## config.mk

```make
export PLATFORM = ihp-sg13g2
export DESIGN_NAME = rr_burst_arbiter
export DESIGN_NICKNAME = d
export VERILOG_FILES = /design/src/rtl/rr_burst_arbiter.sv
export SDC_FILE = /design/constraint.sdc
export NUM_CORES = 1
export LEC_CHECK = 0
export ABC_AREA = 1
export BUFFER_PORTS_ARGS = -buffer_cell sg13g2_buf_2
export CORE_AREA = 25 25 88 91
export CTS_CLUSTER_SIZE = 7
export DETAILED_ROUTE_END_ITERATION = 12
export DIE_AREA = 0 0 113 116
export PLACE_DENSITY_LB_ADDON = 0.08
export SLEW_MARGIN = 20
export SYNTH_ARGS = -nofsm -noshare
export SYNTH_HDL_FRONTEND = slang
export SYNTH_SLANG_ARGS = --single-unit
```

## constraint.sdc

```tcl
create_clock -name clk -period 2.4 [get_ports clk]
set_clock_uncertainty 0.1 [all_clocks]
set_input_delay 0.48 -clock clk [delete_from_list [all_inputs] [get_ports clk]]
set_output_delay 0.48 -clock clk [all_outputs]
set_load 0.03 [all_outputs]
```

## src/rtl/rr_burst_arbiter.sv

```systemverilog
// Round-robin arbiter for N requesters with a per-grant burst limit and registered outputs.
// Optional macro RR_ARB_LOCK_EN adds a per-requester lock input that extends a burst past MAX_BURST.
module rr_burst_arbiter #(
  parameter  int N         = 4,
  parameter  int MAX_BURST = 4,
  localparam int IDW       = (N > 1) ? $clog2(N) : 1
) (
  input  logic           clk,
  input  logic           reset,
  input  logic [N-1:0]   request,
`ifdef RR_ARB_LOCK_EN
  input  logic [N-1:0]   lock,
`endif
  output logic [N-1:0]   grant,
  output logic [IDW-1:0] grant_id,
  output logic           grant_valid,
  output logic           burst_last
);

  localparam int             CW      = $clog2(MAX_BURST) + 1;
  localparam logic [CW-1:0]  CNT_MAX = CW'(MAX_BURST - 1);

  logic [N-1:0]   r_grant;
  logic [IDW-1:0] r_grant_id;
  logic           r_grant_valid;
  logic           r_burst_last;
  logic [CW-1:0]  r_cnt;
  logic [IDW-1:0] r_last;

  logic           w_locked;
  logic           w_hold;
  logic           w_found;
  logic [IDW-1:0] w_winner;
  logic [CW-1:0]  w_cnt_inc;

  logic [N-1:0]   w_grant_nxt;
  logic [IDW-1:0] w_grant_id_nxt;
  logic           w_grant_valid_nxt;
  logic [CW-1:0]  w_cnt_nxt;
  logic [IDW-1:0] w_last_nxt;
  logic           w_burst_last_nxt;

`ifdef RR_ARB_LOCK_EN
  assign w_locked = lock[r_grant_id];
`else
  assign w_locked = 1'b0;
`endif

  // A locked grantee keeps the grant indefinitely; its counter parks at CNT_MAX.
  assign w_hold    = r_grant_valid && request[r_grant_id] && (w_locked || (r_cnt < CNT_MAX));
  assign w_cnt_inc = (r_cnt < CNT_MAX) ? r_cnt + CW'(1) : r_cnt;

  // Scan starts just after the last winner and wraps to include it, so a lone requester is re-granted.
  always_comb begin
    int j;
    j        = 0;
    w_found  = 1'b0;
    w_winner = '0;
    for (int i = 1; i <= N; i++) begin
      j = int'(r_last) + i;
      if (j >= N) j = j - N;
      if (!w_found && request[j]) begin
        w_found  = 1'b1;
        w_winner = IDW'(j);
      end
    end
  end

  always_comb begin
    w_grant_nxt       = '0;
    w_grant_id_nxt    = r_grant_id;
    w_grant_valid_nxt = 1'b0;
    w_cnt_nxt         = '0;
    w_last_nxt        = r_last;
    if (w_hold) begin
      w_grant_nxt       = r_grant;
      w_grant_valid_nxt = 1'b1;
      w_cnt_nxt         = w_cnt_inc;
    end else if (w_found) begin
      w_grant_nxt       = {{(N-1){1'b0}}, 1'b1} << w_winner;
      w_grant_id_nxt    = w_winner;
      w_grant_valid_nxt = 1'b1;
      w_last_nxt        = w_winner;
    end
    w_burst_last_nxt = w_grant_valid_nxt && (w_cnt_nxt == CNT_MAX);
  end

  always_ff @(posedge clk or negedge reset) begin
    if (!reset) begin
      r_grant       <= '0;
      r_grant_id    <= '0;
      r_grant_valid <= 1'b0;
      r_burst_last  <= 1'b0;
      r_cnt         <= '0;
      r_last        <= IDW'(N - 1);
    end else begin
      r_grant       <= w_grant_nxt;
      r_grant_id    <= w_grant_id_nxt;
      r_grant_valid <= w_grant_valid_nxt;
      r_burst_last  <= w_burst_last_nxt;
      r_cnt         <= w_cnt_nxt;
      r_last        <= w_last_nxt;
    end
  end

  assign grant       = r_grant;
  assign grant_id    = r_grant_id;
  assign grant_valid = r_grant_valid;
  assign burst_last  = r_burst_last;

endmodule
```

==> impl_metrics.yaml, run 1 <==
cts:
  cts_resized: 0
  h-tree-depth: 1
  postCtsSetupBuffers: 0
  clock_sinks: 12
  cts_root_buf: "buf_2"
  clockBufferDepth: 2
  insertion_delay_ps: 170
  cts.reportedPaths.clkPinSlew_ps: 70
  cts_tree: "built"
  numCtsBuffers: 3
  cts_hold_buffers: 0
cells_and_area:
  nNetsFinal: 130
  n_antenna_cell: 0
  layout-drive-gt1-share: 0.320
  area_growth_pct: 8.09
  fillers: 269
  fin_cells: 122
  utilization: 0.381
synthesis:
  synth_largest_area_cell: "dfrbpq_1"
  synth_seq_cells: 12
  synth.top_cell.area_share: 0.416
  syn_area_per_cell_um2: 13.5
  yosysWarnings: 1
  synth_ff_type: "dfrbpq_1"
  synth_area_leaders: "dfrbpq_1 42%, nand2_1 16%, nand2_2 7.7%"
  ys_seq_area_frac: 0.416
  ys_types: 18
  syn_nets: 111
  netlist_area_um2: 1410
  syn_inst: 105
timing:
  fin_crit_ps: 1520
  relSlewSlack: 0.916
  slew_violations: 0
  setup_viol: 0
  fin_ws_ps: 878
  fin_crit_sh: 0.634
  worstMarginPinSlew_ps: 211
  timing.setup.tns_ps: 0
  maxClockFrequency_mhz: 657
  drv_fanout: 0
  grt_setup_unrepaired: "no"
  hold_violations: 0
detailed_routing:
  num_vias: 667
  drtIter0Drc: 40
  drt-total-wl_mm: 2.47
  drt_pre_antenna_iters: 4
  wl_per_cell_um: 20.3
  wl_metal4_um: 11
  ant_nets: 0
  dr_wl_metal3_mm: 1.11
  wl_metal2_mm: 1.35
  drc: 0
  vias_per_cell: 5.47
global_route:
  antenna_found_initial: 0
  grt_max_degree: 9
  grt_pass1_wl_mm: 4.04
  grt-ovfl-total: 0
  grt_pass1_vias: 685
  gr-usage-all-layers: 0.0280
floorplan:
  start_util: 0.352
  die_w_um: 113
  core_um2: 4010
  nWellTaps: 0
  dieArea_um2: 13100
  die_h_um: 116
  boundaryPins: 14
  rows: 17
place:
  dp_hpwl_mm: 1.99
  gp_congestion: 0.484
  pre_cts_ws_ps: 879
  portBuffers: 13
  dp_cells: 119
worst_setup_path:
  cpMaxStageDelayCell: "dfrbpq_1"
  slowest_delay_ps: 260
  worstSetupStartpointType: "flip-flop"
  critPathKind: "flip-flop to flip-flop"
  crit_path_end_kind: "flip-flop"
  crit_chain: "buf_1, inv_2, nand2_1, nand2_2, nor2_2, nand4_1, nand3_1, nand3_1, nand2_1"
  required_ps: 2360
  cp.arrival_ps: 1480
  crit_fanout: 7
job:
  max_cap_violations: 0
power_and_ir_drop:
  p_per_area_nw_per_um2: 677
  power.leakage_uw: 0.161
  vdd_drop_max_mv: 2.62
  total_power_uw: 1030
min_path:
  hp-class: "flip-flop to flip-flop"
status:
  status: "complete, no violations"
[cells in the mapped netlist, types with 2 or more instances]
library cell  instances
dfrbpq_1             12
nor2_2                5
nand2_1              31
nand2_2              10
nor2_1                9
a21oi_1               5
o21ai_1               4
nor3_1                2
inv_1                 8
a21oi_2               2
inv_2                 5
nand3_1               6
[final timing paths]
| kind | slack (ps) | cells after the start | from | endpoint |
|---|---|---|---|---|
| max in group asynchronous | 1500 | 2 | reset | grant_id[0] |
| max | 880 | 9 | r_last[0] | grant[3] |
| min in group asynchronous | 410 | 1 | reset | grant[0] |
| min | 180 | 1 | r_cnt[0] | r_cnt[0] |
| max reg2reg | 880 | 9 | r_last[0] | grant[3] |
| min reg2reg | 180 | 1 | r_cnt[0] | r_cnt[0] |
[cells by family after synthesis]
logic type      synth area share
simple gates               0.397
buf+inv                   0.0886
flops                      0.416
compound gates            0.0783
xor+xnor                  0.0205
[report_power, final]
group / internal [uW] / switching [uW]
clock: 25.1 / 41.5
combinational: 184 / 340
sequential: 395 / 47.4
[area by class of cell]
class	instances	area (um^2)	share of cell area
multi-input combinational	79	700	0.458
inverter	13	79.8	0.0523
sequential	12	588	0.385
clock buffer	3	27.2	0.0178
timing repair buffer	15	132	0.0867
[state kept, by name, indices dropped and copies added, names as in the netlist]
register,cells
burst_last,1
grant,4
grant_id,2
r_last,2
grant_valid,1
r_cnt,2
[cell usage in the layout, fill, tap and decap left out, drive strengths merged, types with 2 or more instances in the layout]
cell type   n
o21ai       4
nand2      41
a21oi       7
buf        18
dfrbpq     12
nor2       14
inv        13
nor3        2
nand3       6
[metrics by stage]
stage          hold WS (ps)  cell area [um^2]
2_1_floorplan           145              1410
3_3_place_gp            159              1500
3_5_place_dp            164              1500
4_1_cts                 183              1530
5_1_grt                 192              1530
6_report                183              1530
[worst max-delay path, delay by kind of cell (launching register included)]
kind,cells,cell delay [ps]
AND/OR/NAND/NOR,7,710
flip-flops,1,260
buffers and inverters,2,340
[per-layer routing]
layer,track usage,vias up,share of wire
Metal1,-,372,-
Metal2,0.0689,291,0.55
Metal3,0.0454,4,0.45
Metal4,0,0,0.0044
Metal5,0,-,0
Power figures use the tool's default switching activity.
==> run 2: changes to the inputs <==
- clock period: 2.4 -> 1.26 ns (I/O delays scaled with it)
==> run 2 against run 1 <==
Net effect:
- non-clock buffer count increased by 10
- sequential share of layout area decreased by 2.7 points
- critical path depth increased by 1
- final cell count increased by 8.2%
- sequential cell count unchanged
- worst hold slack got worse by 1.2 ps
- routed wire length increased by 5.2%
- setup slack got worse by 790 ps
- core utilization increased by 3.0 points
- total power increased by 110%
- design area increased by 7.8%
- largest cell class unchanged
==> impl_metrics.yaml, run 2 (same netlist as run 1, synthesis figures left out) <==
status:
  status: "complete, no violations"
power_and_ir_drop:
  p_per_area_nw_per_um2: 1320
  vdd_drop_max_mv: 6.87
  power.leakage_uw: 0.153
  p_sw_frac: 0.407
  power_frac_comb: 0.552
  clkPwrFrac: 0.057
  switching_power_uw: 882
  p_int_uw: 1290
  power_frac_seq: 0.391
worst_setup_path:
  cpMaxStageDelayCell: "dfrbpq_2"
  rr_worst_depth: 10
  crit_fanout: 6
  required_ps: 1210
  crit_chain: "buf_8, xor2_1, nand2_2, nand2_1, nand2_1, nand2_2, nand2_1, nand2b_2, nand3_1, nand2_1"
  slowest_delay_ps: 240
  critPathKind: "flip-flop to flip-flop"
  r2r-start: "r_last[0]"
  worstSetupStartpointType: "flip-flop"
  cp.arrival_ps: 1130
  crit_path_end_kind: "flip-flop"
  startpoint: "r_last[0]"
  cp_common_cell: "nand2_1"
  rrSetupSlack_ps: 80
cts:
  cts.reportedPaths.clkPinSlew_ps: 70
  cts_tree: "built"
  h-tree-depth: 1
  clock_sinks: 12
  numCtsBuffers: 3
  cts_hold_buffers: 0
  clockBufferDepth: 2
  insertion_delay_ps: 160
  cts_root_buf: "buf_2"
timing:
  timing.setup.tns_ps: 0
  whs_ps: 182
  relSlewSlack: 0.931
  drv_fanout: 0
  hold_violations: 0
  grt_setup_unrepaired: "yes"
  fin_crit_sh: 0.933
  slew_violations: 0
  worstMarginPinSlew_ps: 172
  maxClockFrequency_mhz: 850
  fin_crit_ps: 1180
  setup_viol: 0
min_path:
  hp-class: "flip-flop to flip-flop"
  holdCritStartpoint: "r_cnt[0]"
  holdPathStages: 1
global_route:
  grt_max_degree: 8
  gr-usage-all-layers: 0.0301
  antenna_found_initial: 0
  grt_pass1_wl_mm: 4.41
  grt-ovfl-total: 0
  grt_pass1_vias: 764
detailed_routing:
  drt-total-wl_mm: 2.60
  ant_nets: 0
  dr_wl_metal3_mm: 1.20
  wl_per_cell_um: 19.7
  num_vias: 715
  wl_metal2_mm: 1.34
  drtIter0Drc: 51
  vias_per_cell: 5.42
  drc: 0
  drt_pre_antenna_iters: 4
  wl_metal4_um: 59
place:
  portBuffers: 13
  gp_congestion: 0.485
  dp_hpwl_mm: 2.16
cells_and_area:
  area_growth_pct: 16.6
  utilization: 0.411
  final_cell_mix: "26 x nand2_1, 16 x buf_2, 15 x nand2_2"
  nNetsFinal: 140
  mostFrequentLayoutCell: "nand2_1"
  n_antenna_cell: 0
  largest_register_ffs: 4
  layout-drive-gt1-share: 0.356
floorplan:
  nWellTaps: 0
  die_h_um: 116
  dieArea_um2: 13100
  start_util: 0.352
  core_um2: 4010
  rows: 17
  die_w_um: 113
  boundaryPins: 14
job:
  max_cap_violations: 0
[run 2: metal layers]
| layer | up-vias | GRT usage | part of all wire |
|---|---|---|---|
| Metal5 | - | 0 | 0 |
| Metal4 | 0 | 0 | 0.023 |
| Metal3 | 8 | 0.0473 | 0.46 |
| Metal2 | 316 | 0.0759 | 0.52 |
| Metal1 | 391 | - | - |
[run 2: layout make-up]
| type | instances | area [um^2] |
|---|---|---|
| Inverter | 13 | 83.5 |
| Multi-Input combinational cell | 79 | 719 |
| Fill cell | 271 | 2360 |
| Clock buffer | 3 | 27.2 |
| Sequential cell | 12 | 590 |
| Timing Repair Buffer | 25 | 229 |
[run 2: worst paths after layout]
path                               end
max                           grant[2]
min                           r_cnt[0]
max reg2reg                   grant[2]
min reg2reg                   r_cnt[0]
max in group asynchronous  grant_valid
min in group asynchronous     grant[3]
[run 2: power by group through the flow]
stage	logic (uW)	registers, uW	clock network [uW]
global placement	1070	849	0
floorplan	757	916	0
finish	1200	846	123
detailed placement	1080	849	0
global route	1350	864	142
CTS	1120	844	126
[run 2: repair_timing]
item	4_1_cts	5_1_grt
gates resized for setup	1	8
gates cloned	0	0
pin swaps	0	8
setup buffers	1	4
endpoints found under the setup margin	2	7
[run 2: metrics by stage]
stage | setup WS [ps] | power, uW | cells | instance area, um^2
after floorplan | 85.7 | 1670 | 105 | 1410
after global placement | 28.2 | 1920 | 124 | 1540
after detailed placement | 6.78 | 1930 | 124 | 1540
after CTS | 32.9 | 2090 | 128 | 1580
after global routing | -28.7 | 2360 | 132 | 1650
final | 84.0 | 2170 | 132 | 1650
[run 2: worst max-delay path, delay by kind of cell, from the launching register on]
family                 cells  cell delay [ps]
AND/OR/NAND/NOR            8              500
buffers and inverters      1              100
XOR/XNOR                   1              140
flip-flops                 1              240
==> run 3: changes to the inputs <==
- CAP_MARGIN: not set -> 10
- RECOVER_POWER: not set -> 25
==> run 3 against run 2 <==
Net effect:
- setup slack is the same
- total power is essentially flat
- clock power is essentially flat
- critical path type unchanged
- critical endpoint unchanged
==> impl_metrics.yaml, run 3 (same netlist as run 1, synthesis figures left out) <==
timing:
  slew_violations: 0
  drv_fanout: 0
  maxClockFrequency_mhz: 850
  fin_crit_ps: 1180
  hold_violations: 0
  grt_setup_unrepaired: "yes"
  relSlewSlack: 0.922
  fin_crit_sh: 0.933
  worstMarginPinSlew_ps: 195
  setup_viol: 0
cts:
  clock_sinks: 12
  cts_root_buf: "buf_2"
  cts_tree: "built"
  insertion_delay_ps: 160
  cts_hold_buffers: 0
  h-tree-depth: 1
  clockBufferDepth: 2
  cts.reportedPaths.clkPinSlew_ps: 70
  numCtsBuffers: 3
global_route:
  grt-ovfl-total: 0
  gr-usage-all-layers: 0.0301
  grt_pass1_wl_mm: 4.41
  antenna_found_initial: 0
  grt_pass1_vias: 764
  grt_max_degree: 8
floorplan:
  start_util: 0.352
  boundaryPins: 14
  die_h_um: 116
  nWellTaps: 0
  rows: 17
  die_w_um: 113
  dieArea_um2: 13100
  core_um2: 4010
cells_and_area:
  utilization: 0.410
  mostFrequentLayoutCell: "nand2_1"
  largest_register_ffs: 4
  stdcell_area_um2: 1650
  nNetsFinal: 140
  n_antenna_cell: 0
  fillers: 271
  area_growth_pct: 16.4
  layout-drive-gt1-share: 0.348
  final_cell_mix: "26 x nand2_1, 15 x nand2_2, 15 x buf_2"
worst_setup_path:
  crit_path_end_kind: "flip-flop"
  required_ps: 1210
  worstSetupStartpointType: "flip-flop"
  critPathKind: "flip-flop to flip-flop"
  rr_worst_depth: 10
  cp.arrival_ps: 1130
  rrSetupSlack_ps: 80
  crit_fanout: 6
place:
  dpl-instance-area_um2: 1540
  gp_congestion: 0.485
  dp_hpwl_mm: 2.16
  portBuffers: 13
power_and_ir_drop:
  vdd_drop_max_mv: 6.87
  p_per_area_nw_per_um2: 1320
  power.leakage_uw: 0.153
  total_power_uw: 2170
min_path:
  holdPathStages: 1
  hp-class: "flip-flop to flip-flop"
detailed_routing:
  drtIter0Drc: 51
  dr_wl_metal3_mm: 1.19
  highest_layer: "Metal4"
  num_vias: 713
  drt-total-wl_mm: 2.60
  ant_nets: 0
  drc: 0
  vias_per_cell: 5.40
  drt_pre_antenna_iters: 4
  wl_metal2_mm: 1.35
  wl_per_cell_um: 19.7
  wl_metal4_um: 59
job:
  max_cap_violations: 0
status:
  status: "complete, no violations"
## run 3: changes by cell type in the layout (fill, tap and decap cells not counted)
cell and delta:
buf_2 -1, buf_1 +1
## run 3: final timing paths
path	start	end
max in group asynchronous	reset	grant_valid
min in group asynchronous	reset	grant[3]
worst max register to register	r_last[0]	grant[2]
worst min-delay path	r_cnt[0]	r_cnt[0]
worst min register to register	r_cnt[0]	r_cnt[0]
worst max-delay path	r_last[0]	grant[2]
## run 3: per-stage QoR
| step | setup WS, ps | std cells | setup TNS, ps | hold slack (ps) |
|---|---|---|---|---|
| finish | 84.0 | 132 | 0 | 182 |
| global route | -28.7 | 132 | -49.3 | 198 |
| CTS | 32.9 | 128 | 0 | 183 |
| detailed placement | 6.78 | 124 | 0 | 165 |
| global placement | 28.2 | 124 | 0 | 163 |
| floorplan | 85.7 | 105 | 0 | 145 |
## run 3: layer usage
metal   vias up  GRT usage
Metal1      391          -
Metal2      314     0.0759
Metal3        8     0.0473
Metal4        0          0
Metal5        -          0
## run 3: final cells by class
class | instances | area (um^2) | area share
Inverter | 13 | 83.5 | 0.0507
Timing Repair Buffer | 25 | 227 | 0.138
Clock buffer | 3 | 27.2 | 0.0165
Multi-Input combinational cell | 79 | 719 | 0.437
Sequential cell | 12 | 590 | 0.358
## run 3: critical path: stages (launching register included)
cell,delay [ps]
dfrbpq_2,240
buf_8,100
xor2_1,140
nand2_2,80
nand2_1,50
nand2_1,70
nand2_2,50
nand2_1,60
nand2b_2,60
nand3_1,90
nand2_1,40
## run 3: repair_timing
item	CTS	global route
resized for setup	1	8
pin swaps	0	8
setup endpoints to repair	2	7
setup buffers	1	4
## run 3: power breakdown
| group | internal, uW | switching, uW | total (uW) |
|---|---|---|---|
| clock network | 47.8 | 75.4 | 123 |
| registers | 756 | 89.8 | 846 |
| logic | 480 | 716 | 1200 |
